## src/rtl/axi4_mem_master_if.sv

```systemverilog
// AXI4 read/write channel bundle between axi4_mem_master and the mem controller.
interface axi4_mem_master_if #(
   parameter int unsigned ADDR_WIDTH = 32,
   parameter int unsigned DATA_WIDTH = 32
);
   logic [ADDR_WIDTH-1:0] axi_araddr;
   logic                  axi_arvalid;
   logic                  axi_arready;
   logic [DATA_WIDTH-1:0] axi_rdata;
   logic                  axi_rlast;
   logic                  axi_rvalid;
   logic                  axi_rready;
   logic [ADDR_WIDTH-1:0] axi_awaddr;
   logic                  axi_awvalid;
   logic                  axi_awready;
   logic [DATA_WIDTH-1:0] axi_wdata;
   logic                  axi_wlast;
   logic                  axi_wvalid;
   logic                  axi_wready;
   logic                  axi_bresp;
   logic                  axi_bvalid;
   logic                  axi_bready;

   modport master (
      output axi_araddr, axi_arvalid, axi_rready,
      output axi_awaddr, axi_awvalid, axi_wdata, axi_wlast, axi_wvalid, axi_bready,
      input  axi_arready, axi_rdata, axi_rlast, axi_rvalid,
      input  axi_awready, axi_wready, axi_bresp, axi_bvalid
   );

   modport slave (
      input  axi_araddr, axi_arvalid, axi_rready,
      input  axi_awaddr, axi_awvalid, axi_wdata, axi_wlast, axi_wvalid, axi_bready,
      output axi_arready, axi_rdata, axi_rlast, axi_rvalid,
      output axi_awready, axi_wready, axi_bresp, axi_bvalid
   );
endinterface

```

## src/rtl/axi4_mem_master.sv

```systemverilog
// axi4_mem_master: single-outstanding AXI4 master turning each core request into one
// single-beat AXI read (AR, R) or write (AW+W, B) and returning one response pulse.
// Optional watchdog: define AXI_MASTER_TIMEOUT_EN to abort any channel wait lasting
// TIMEOUT_CYCLES cycles with an error response (drops valids without handshake).
module axi4_mem_master #(
   parameter int unsigned ADDR_WIDTH     = 32,
   parameter int unsigned DATA_WIDTH     = 32,
   parameter int unsigned TIMEOUT_CYCLES = 256
) (
   input  logic                  axi_clk,
   input  logic                  axi_resetn,
   input  logic                  core_req_valid,
   output logic                  core_req_ready,
   input  logic                  core_req_we,
   input  logic [ADDR_WIDTH-1:0] core_req_addr,
   input  logic [DATA_WIDTH-1:0] core_req_wdata,
   output logic                  core_resp_valid,
   output logic [DATA_WIDTH-1:0] core_resp_rdata,
   output logic                  core_resp_err,
   axi4_mem_master_if.master     axi
);

   typedef enum logic [2:0] {
      IDLE,
      RD_ADDR,
      RD_DATA,
      WR_ADDR_DATA,
      WR_RESP
   } state_t;

   state_t state;

   logic ar_hs_c;
   logic r_hs_c;
   logic wr_done_c;
   logic b_hs_c;
   logic tmo_hit_c;
   logic unused_c;

   assign ar_hs_c   = axi.axi_arvalid & axi.axi_arready;
   assign r_hs_c    = axi.axi_rvalid & axi.axi_rready;
   // AW and W are each done once their valid is low or handshaking this edge
   assign wr_done_c = (~axi.axi_awvalid | axi.axi_awready) & (~axi.axi_wvalid | axi.axi_wready);
   assign b_hs_c    = axi.axi_bvalid & axi.axi_bready;

   // Single-beat transfers only, so rlast carries no information
   assign unused_c  = axi.axi_rlast;

`ifdef AXI_MASTER_TIMEOUT_EN
   localparam int unsigned TMO_W = $clog2(TIMEOUT_CYCLES + 1);

   logic [TMO_W-1:0] tmo_cnt;
   logic             leave_c;

   assign leave_c = ((state == RD_ADDR)      && ar_hs_c)   ||
                    ((state == RD_DATA)      && r_hs_c)    ||
                    ((state == WR_ADDR_DATA) && wr_done_c) ||
                    ((state == WR_RESP)      && b_hs_c);

   // Watchdog: cleared on every state entry, counts cycles spent waiting on a channel
   always_ff @(posedge axi_clk) begin
      if (!axi_resetn || (state == IDLE) || leave_c) begin
         tmo_cnt <= '0;
      end else begin
         tmo_cnt <= tmo_cnt + TMO_W'(1);
      end
   end

   assign tmo_hit_c = (state != IDLE) && !leave_c &&
                      (tmo_cnt == TMO_W'(TIMEOUT_CYCLES - 1));
`else
   logic [31:0] unused_tmo_c;

   assign unused_tmo_c = 32'(TIMEOUT_CYCLES);
   assign tmo_hit_c    = 1'b0;
`endif

   // Transaction FSM; every core and AXI output is a register updated here
   always_ff @(posedge axi_clk) begin
      if (!axi_resetn) begin
         state           <= IDLE;
         core_req_ready  <= 1'b0;
         core_resp_valid <= 1'b0;
         core_resp_rdata <= '0;
         core_resp_err   <= 1'b0;
         axi.axi_araddr  <= '0;
         axi.axi_arvalid <= 1'b0;
         axi.axi_rready  <= 1'b0;
         axi.axi_awaddr  <= '0;
         axi.axi_awvalid <= 1'b0;
         axi.axi_wdata   <= '0;
         axi.axi_wlast   <= 1'b0;
         axi.axi_wvalid  <= 1'b0;
         axi.axi_bready  <= 1'b0;
      end else begin
         core_resp_valid <= 1'b0;
         if (tmo_hit_c) begin
            axi.axi_arvalid <= 1'b0;
            axi.axi_rready  <= 1'b0;
            axi.axi_awvalid <= 1'b0;
            axi.axi_wvalid  <= 1'b0;
            axi.axi_wlast   <= 1'b0;
            axi.axi_bready  <= 1'b0;
            core_resp_valid <= 1'b1;
            core_resp_err   <= 1'b1;
            core_resp_rdata <= '0;
            core_req_ready  <= 1'b1;
            state           <= IDLE;
         end else begin
            case (state)
               IDLE: begin
                  if (core_req_valid && core_req_ready) begin
                     core_req_ready <= 1'b0;
                     if (core_req_we) begin
                        axi.axi_awaddr  <= core_req_addr;
                        axi.axi_wdata   <= core_req_wdata;
                        axi.axi_awvalid <= 1'b1;
                        axi.axi_wvalid  <= 1'b1;
                        axi.axi_wlast   <= 1'b1;
                        state           <= WR_ADDR_DATA;
                     end else begin
                        axi.axi_araddr  <= core_req_addr;
                        axi.axi_arvalid <= 1'b1;
                        state           <= RD_ADDR;
                     end
                  end else begin
                     core_req_ready <= 1'b1;
                  end
               end
               RD_ADDR: begin
                  if (ar_hs_c) begin
                     axi.axi_arvalid <= 1'b0;
                     axi.axi_rready  <= 1'b1;
                     state           <= RD_DATA;
                  end
               end
               RD_DATA: begin
                  if (r_hs_c) begin
                     axi.axi_rready  <= 1'b0;
                     core_resp_rdata <= axi.axi_rdata;
                     core_resp_valid <= 1'b1;
                     core_resp_err   <= 1'b0;
                     core_req_ready  <= 1'b1;
                     state           <= IDLE;
                  end
               end
               WR_ADDR_DATA: begin
                  if (axi.axi_awvalid && axi.axi_awready) begin
                     axi.axi_awvalid <= 1'b0;
                  end
                  if (axi.axi_wvalid && axi.axi_wready) begin
                     axi.axi_wvalid <= 1'b0;
                     axi.axi_wlast  <= 1'b0;
                  end
                  if (wr_done_c) begin
                     axi.axi_bready <= 1'b1;
                     state          <= WR_RESP;
                  end
               end
               WR_RESP: begin
                  if (b_hs_c) begin
                     axi.axi_bready  <= 1'b0;
                     core_resp_valid <= 1'b1;
                     core_resp_err   <= axi.axi_bresp;
                     core_resp_rdata <= '0;
                     core_req_ready  <= 1'b1;
                     state           <= IDLE;
                  end
               end
               default: begin
                  state <= IDLE;
               end
            endcase
         end
      end
   end

endmodule
```

## src/flat_wrapper.sv

```systemverilog
// flat-port wrapper written by rule: the top's interface ports become plain ports
module axi4_mem_master_flat 
#(
   parameter int unsigned ADDR_WIDTH     = 32,
   parameter int unsigned DATA_WIDTH     = 32,
   parameter int unsigned TIMEOUT_CYCLES = 256
)
  (axi_clk, axi_resetn, core_req_valid, core_req_ready, core_req_we, core_req_addr, core_req_wdata, core_resp_valid, core_resp_rdata, core_resp_err, axi_axi_araddr, axi_axi_arvalid, axi_axi_rready, axi_axi_awaddr, axi_axi_awvalid, axi_axi_wdata, axi_axi_wlast, axi_axi_wvalid, axi_axi_bready, axi_axi_arready, axi_axi_rdata, axi_axi_rlast, axi_axi_rvalid, axi_axi_awready, axi_axi_wready, axi_axi_bresp, axi_axi_bvalid);
  axi4_mem_master_if #(.ADDR_WIDTH(ADDR_WIDTH), .DATA_WIDTH(DATA_WIDTH)) axi_i ();
  input  logic axi_clk;
  input  logic axi_resetn;
  input  logic core_req_valid;
  output logic core_req_ready;
  input  logic core_req_we;
  input  logic [ADDR_WIDTH-1:0] core_req_addr;
  input  logic [DATA_WIDTH-1:0] core_req_wdata;
  output logic core_resp_valid;
  output logic [DATA_WIDTH-1:0] core_resp_rdata;
  output logic core_resp_err;
  output wire logic [$bits(axi_i.axi_araddr)-1:0] axi_axi_araddr;
  output wire logic [$bits(axi_i.axi_arvalid)-1:0] axi_axi_arvalid;
  output wire logic [$bits(axi_i.axi_rready)-1:0] axi_axi_rready;
  output wire logic [$bits(axi_i.axi_awaddr)-1:0] axi_axi_awaddr;
  output wire logic [$bits(axi_i.axi_awvalid)-1:0] axi_axi_awvalid;
  output wire logic [$bits(axi_i.axi_wdata)-1:0] axi_axi_wdata;
  output wire logic [$bits(axi_i.axi_wlast)-1:0] axi_axi_wlast;
  output wire logic [$bits(axi_i.axi_wvalid)-1:0] axi_axi_wvalid;
  output wire logic [$bits(axi_i.axi_bready)-1:0] axi_axi_bready;
  input wire logic [$bits(axi_i.axi_arready)-1:0] axi_axi_arready;
  input wire logic [$bits(axi_i.axi_rdata)-1:0] axi_axi_rdata;
  input wire logic [$bits(axi_i.axi_rlast)-1:0] axi_axi_rlast;
  input wire logic [$bits(axi_i.axi_rvalid)-1:0] axi_axi_rvalid;
  input wire logic [$bits(axi_i.axi_awready)-1:0] axi_axi_awready;
  input wire logic [$bits(axi_i.axi_wready)-1:0] axi_axi_wready;
  input wire logic [$bits(axi_i.axi_bresp)-1:0] axi_axi_bresp;
  input wire logic [$bits(axi_i.axi_bvalid)-1:0] axi_axi_bvalid;
  assign axi_axi_araddr = axi_i.axi_araddr;
  assign axi_axi_arvalid = axi_i.axi_arvalid;
  assign axi_axi_rready = axi_i.axi_rready;
  assign axi_axi_awaddr = axi_i.axi_awaddr;
  assign axi_axi_awvalid = axi_i.axi_awvalid;
  assign axi_axi_wdata = axi_i.axi_wdata;
  assign axi_axi_wlast = axi_i.axi_wlast;
  assign axi_axi_wvalid = axi_i.axi_wvalid;
  assign axi_axi_bready = axi_i.axi_bready;
  assign axi_i.axi_arready = axi_axi_arready;
  assign axi_i.axi_rdata = axi_axi_rdata;
  assign axi_i.axi_rlast = axi_axi_rlast;
  assign axi_i.axi_rvalid = axi_axi_rvalid;
  assign axi_i.axi_awready = axi_axi_awready;
  assign axi_i.axi_wready = axi_axi_wready;
  assign axi_i.axi_bresp = axi_axi_bresp;
  assign axi_i.axi_bvalid = axi_axi_bvalid;
  axi4_mem_master #(.ADDR_WIDTH(ADDR_WIDTH), .DATA_WIDTH(DATA_WIDTH), .TIMEOUT_CYCLES(TIMEOUT_CYCLES)) u_core (.axi_clk(axi_clk), .axi_resetn(axi_resetn), .core_req_valid(core_req_valid), .core_req_ready(core_req_ready), .core_req_we(core_req_we), .core_req_addr(core_req_addr), .core_req_wdata(core_req_wdata), .core_resp_valid(core_resp_valid), .core_resp_rdata(core_resp_rdata), .core_resp_err(core_resp_err), .axi(axi_i));
endmodule
```

## config.mk

```make
export PLATFORM = asap7
export DESIGN_NAME = axi4_mem_master_flat
export DESIGN_NICKNAME = d
export VERILOG_FILES = /design/src/rtl/axi4_mem_master_if.sv /design/src/rtl/axi4_mem_master.sv /design/src/flat_wrapper.sv
export SDC_FILE = /design/constraint.sdc
export NUM_CORES = 1
export LEC_CHECK = 0
export ABC_AREA = 0
export BUFFER_PORTS_ARGS = -buffer_cell BUFx2_ASAP7_75t_R
export CORE_UTILIZATION = 40
export CORNER = TC
export CTS_CLUSTER_SIZE = 25
export DETAILED_ROUTE_END_ITERATION = 10
export PLACE_DENSITY_LB_ADDON = 0.3
export SLEW_MARGIN = 20
export SYNTH_ARGS = -nofsm -noshare
export SYNTH_HDL_FRONTEND = slang
export SYNTH_SLANG_ARGS = --single-unit
```

## constraint.sdc

```tcl
# times in ps, capacitances in fF
create_clock -name axi_clk -period 350 [get_ports axi_clk]
set_input_delay 70 -clock axi_clk [delete_from_list [all_inputs] [get_ports axi_clk]]
set_output_delay 70 -clock axi_clk [all_outputs]
set_load 3 [all_outputs]
```

## Word level (Yosys, flattened, before mapping)

Cells that the tools add are included.

| storage, ports and cells | value |
|---|---|
| register bits | 139 |
| output and inout bits | 137 |
| logic and storage cells | 90 |
| input port bits | 107 |

| cells by class | value |
|---|---|
| muxes and demuxes | 35 |
| reductions and logical operators | 20 |
| equality and inequality tests | 13 |
| bitwise gates (word level) | 9 |

Operators with widths:

| cell | count |
|---|---|
| two-way mux 32 bit | 2 |
| one-hot mux 32 bit (2 select lines) | 1 |
| AND reduction 3 bit | 6 |
| two-way mux 1 bit | 17 |
| two-way mux 3 bit | 5 |
| one-hot mux 3 bit (5 select lines) | 1 |
| != test 2 x 1 -> 1 bit (second input constant) | 7 |
| one-hot mux 1 bit (2 select lines) | 7 |
| AND reduction 4 bit | 3 |
| nonzero test 2 bit | 5 |
| == test 3 x 2 -> 1 bit (second input constant) | 2 |
| AND reduction 5 bit | 1 |
| AND 1 bit | 4 |
| != test 2 bit (second input constant) | 2 |
| == test 3 x 1 -> 1 bit (second input constant) | 1 |
| == test 3 bit (second input constant) | 1 |
| logical AND 1 bit | 3 |
| logical NOT 3 bit | 1 |
| inverter 1 bit | 3 |
| one-hot mux 1 bit (3 select lines) | 1 |
| nonzero test 3 bit | 1 |
| two-way mux 2 bit | 1 |
| bitwise OR 1 bit | 2 |

## Depth between registers and ports, before layout

| depth | value |
|---|---|
| depth after elaboration | 5 |
| mapped depth | 8 |
| mapped depth without buffers | 5 |

## Worst setup path after synthesis

Ideal clock, no wire load.

| path | value |
|---|---|
| kind | flip-flop to flip-flop |
| start point | reg u_core.state[0] |
| end point | reg u_core.axi.axi_araddr[22] (netlist name) |
| path slack | 65.6 ps |
| stages on the path, launching flop included | 8 |
| path buffers | 2 |
| required time | 329.9 ps |
| arrival time | 264.3 ps |
| path through | DFFHQNx1 > INVx1 > OR4x1 > OR2x2 > BUFx3 > BUFx3 > NAND2x1 > OA211x2 |

| on the way | value |
|---|---|
| cells in the longest elaborated chain, start to end | 2 |

RTL lines:

| element | RTL line | RTL |
|---|---|---|
| start, declared | axi4_mem_master.sv:31 | `state_t state;` |
| start signal, assigned | axi4_mem_master.sv:81 | `state <= IDLE;` |
| start signal, assigned | axi4_mem_master.sv:108 | `state <= IDLE;` |
| start signal, assigned | axi4_mem_master.sv:120 | `state <= WR_ADDR_DATA;` |
| logical NOT 3 bit | axi4_mem_master.sv:110 | `case (state)` |
| AND reduction 3 bit (no source line) | n/a |  |

Every way passes these cells.
A chain may end at the register's enable or synchronous reset.

## Worst setup path in the final report

| path | value |
|---|---|
| start point | reg u_core.state[2] |
| end point | reg u_core.core_resp_rdata[5] |

| on the way | value |
|---|---|
| cells in the longest elaborated chain, start to end | 3 |
| elaborated cells between the ends (all ways) | 7 |
| those cells by class | eq/ne (4); mux (1); reduce/logical (2) |

RTL lines:

| element | RTL line | RTL |
|---|---|---|
| == test 3 bit or == test 3 x 2 -> 1 bit (tied branches) | axi4_mem_master.sv:110 |  |
| != test 2 x 1 -> 1 bit (no source line) or nonzero test 2 bit (tied branches) | n/a |  |
| AND reduction 3 bit (no source line) | n/a |  |
| end signal, assigned | axi4_mem_master.sv:140 | `core_resp_rdata <= axi.axi_rdata;` |
| end, declared | axi4_mem_master.sv:18 | `output logic [DATA_WIDTH-1:0] core_resp_rdata,` |

Several ways; a longest one is shown, not always the timed one.

==> key figures <==
Global routing
  • Largest net degree at the start of global routing: 56
  • Gr ovfl total: 0
  • Via count of the first global-routing pass: 5600
  • First-pass GRT wire length: between 2000 and 3000 um
  • Total track usage: under 10%

Min path
  • Hold Startpoint: axi_axi_rdata[3]
  • Hold crit path type: in2reg

Critical path
  • Crit path cell chain: BUFx3, INVx1, AND3x1, AOI21x1, AOI21x1, BUFx3, AO22x2
  • Critical path arrival: approximately 350 ps
  • Worst r2r src: u_core.state[2]
  • Slowest stage delay, CP: 55 ps
  • WP buf/inv: 3
  • Worst setup SP type: flop
  • Reg2reg setup slack: 66 ps
  • CP Class: reg2reg
  • CP Max Fanout: 33
  • Critical path's slowest cell: DFFHQNx1
  • Cell family with most CP delay: buffers and inverters
  • Data required time of the critical path: between 400 and 500 ps
  • Critical Path Start: u_core.state[2]
  • Worst Setup End Kind: flop

Synthesis
  • Synth cell types: 25
  • Yosys warnings: 1
  • Cells after Synth: between 500 and 600
  • Adder-cell share of the synthesized area: 0%
  • Largest family of logic cells by synthesized area: compound AO/OA/AOI/OAI gates
  • Syn Area/Cell: approximately 0.13 um^2
  • Sequential share of the synthesized area: around half
  • Synthesized cell area: 79.49 um^2
  • Syn nets: about 700
  • Area share of and/or/nand/nor cells after synthesis: between 10% and 20%
  • Xor/xnor share of the synthesized area: less than 1%
  • FF+latch count, synth: 139
  • Compound-cell area share of the yosys netlist: a little under a quarter

Timing
  • Worst hold margin: between 5 and 6 ps
  • Setup WS post-layout: approximately 66 ps
  • Hold Vio Cnt, Final: 0
  • Highest Clock Rate: between 3 and 4 GHz
  • Final TNS setup: 0 ps
  • Worst Tran Pin Value: roughly 130 ps
  • Slew HR: roughly three fifths
  • Fin crit share: roughly 81%
  • Tmin final: 284.4 ps
  • Final setup violating endpoints: 0
  • RSZ-0062 raised after global routing: no
  • Max Transition Viols Final: 0
  • Worst Skew: about 8.5 ps

Floorplanning
  • FP Rows: 51
  • Die area: around 260 um^2
  • Die height: about 16 um
  • Core Area: just under 200 um^2
  • Num ports: 244
  • Initial Util: 41.12%
  • Die Wd: around 16 um

Power and ir drop
  • Worst vdd ir: just over 4000 uV
  • Seq pwr share: ~41%
  • NetSw: roughly 0.46 mW
  • Clk pwr share: 30.3%
  • Logic pwr share: between 20% and 30%
  • Sw Ratio: 30.17%
  • Leakage Power: 104.7 nW
  • Pwr per Cell Area: 14510 nW/um^2
  • Internal power: 1.058 mW

Layout
  • Area growth syn-to-layout: 31.29%
  • Nets: between 900 and 1k
  • Fin cells: about 960
  • Antenna cells: 0
  • Share of post-route cells with drive strength above 1: roughly half

Clocking
  • H-tree depth: 4
  • Clk slew on worst S/H paths: roughly 15 ps
  • CTS tree: built
  • Setup bufs post-CTS: 0
  • CTS Buf Count: 17
  • Root Buffer: BUFx4
  • Clock Sinks: 139
  • CTS resizes: 0
  • Later-pin clock latency in the skew report: 85 ps
  • Max clock buf depth: 2

Status
  • Status: finished, final reports clean

Placed design
  • Post-DP HPWL: between 1000 and 1500 um
  • Port bufs: about 240
  • Placed cell count: a little over 900
  • Global placement routability congestion: 0.5469
  • Dpl ws: just over 50 ps

Route
  • WL M3: 691 um
  • DR vias: around 5.9k
  • Via density: around 6.1
  • Routed wire length: 1753 um
  • Initial DRC count: 124
  • Number of remaining DRC errors: 0
  • DRT antenna net count: 0
  • Post-route M2 wirelength: 716 um
  • DR WL M4: roughly 210 um
  • Avg WL per Cell: between 1.5 and 2 um
  • First-pass iteration count of the detailed router: 3

Run
  • Maximum capacitance violations: 0
==> worst paths after layout <==
check | endpoint | cells after the start
worst max-delay path | u_core.core_resp_rdata[5] | 7
worst min-delay path | u_core.core_resp_rdata[3] | 2
worst max register to register | u_core.core_resp_rdata[5] | 7
worst min register to register | u_core.core_resp_err | 2
==> layout make-up <==
class | count | area, um^2
Inverter | 145 | 6.342
Sequential cell | 139 | 40.53
Multi-Input combinational cell | 271 | 29.20
Clock buffer | 22 | 4.359
Tap cell | 102 | 2.974
Clock inverter | 8 | 0.6998
Fill cell | 1040 | 88.97
Timing Repair Buffer | 269 | 20.25
==> cell usage after synthesis (all sizes together) <==
library cell / count / share of area [%]
INV: 145 / 8.0
NAND3: 1 / 0.20
OR5: 1 / 0.15
AO221: 2 / 0.37
XOR2: 1 / 0.20
OAI22: 1 / 0.18
NAND2: 101 / 11
DFFHQN: 139 / 51
OA21: 1 / 0.13
AOI21: 3 / 0.44
AO32: 1 / 0.15
OR4: 1 / 0.13
AND3: 5 / 0.55
AND2: 5 / 0.55
OR2: 2 / 0.22
AO22: 32 / 5.8
OA211: 102 / 15
BUF: 41 / 4.3
AO21: 7 / 0.77
OA221: 1 / 0.29
NOR2: 1 / 0.11
AND4: 3 / 0.39
==> cells in the final DEF, fill, tap and decap left out <==
cell type,count
NOR2x1,1
OAI22x1,1
OR4x1,1
AOI21x1,3
AO22x1,2
XOR2x2,1
BUFx10,18
NAND2x1,101
AND3x1,5
BUFx3,14
AND2x2,5
INVx3,4
AO221x1,2
OA221x2,1
AO22x2,30
DFFHQNx1,139
OR2x2,2
AND4x1,3
AO32x1,1
BUFx24,1
INVx5,4
BUFx2,251
INVx1,145
AO21x1,7
BUFx6f,6
OA211x2,102
OA21x2,1
BUFx4,1
OR5x1,1
NAND3x1,1
==> power by group through the flow <==
| stage | clock [mW] | combinational (mW) | sequential [mW] |
|---|---|---|---|
| 2_1_floorplan | 0 | 0.336 | 0.629 |
| 3_3_place_gp | 0 | 0.439 | 0.632 |
| 3_5_place_dp | 0 | 0.440 | 0.632 |
| 4_1_cts | 0.465 | 0.442 | 0.617 |
| 5_1_grt | 0.482 | 0.465 | 0.618 |
| 6_report | 0.458 | 0.440 | 0.616 |
==> cell families after synthesis <==
logic type / after synthesis
flip-flops: 139
XOR/XNOR: 1
AND/OR/NAND/NOR: 120
buffers and inverters: 186
AO/OA/AOI/OAI: 150
==> sequential cells by signal, indices dropped and copies added (netlist names) <==
| register | cells |
|---|---|
| u_core.axi.axi_wlast | 1 |
| u_core.axi.axi_wdata | 32 |
| u_core.axi.axi_awvalid | 1 |
| u_core.axi.axi_arvalid | 1 |
| u_core.core_req_ready | 1 |
| u_core.core_resp_rdata | 32 |
| u_core.axi.axi_awaddr | 32 |
| u_core.core_resp_err | 1 |
| u_core.state | 3 |
| u_core.axi.axi_bready | 1 |
| u_core.axi.axi_araddr | 32 |
| u_core.core_resp_valid | 1 |
| u_core.axi.axi_rready | 1 |
==> stage by stage <==
step	power [mW]	utilization (%)	instance area (um^2)
global route	1.565	53.98	104.4
CTS	1.524	53.72	103.9
finish	1.515	53.98	104.4
global placement	1.071	51.10	98.79
floorplan	0.9648	-	79.49
detailed placement	1.072	51.10	98.79
==> timing repair <==
item | in CTS | in global routing
hold buffers | 0 | 7
setup endpoints to repair | 0 | 0
hold endpoints to repair | 0 | 7
==> per-layer routing <==
layer | track usage [%] | up-vias | part of all wire [%]
M7 | 0 | - | 0
M6 | 0 | 0 | 0
M5 | 4.408 | 0 | 7.6
M4 | 5.015 | 133 | 12
M3 | 13.27 | 362 | 39
M2 | 18.53 | 2967 | 41
M1 | - | 2415 | -
No activity file was read; power rests on OpenSTA's default activity.
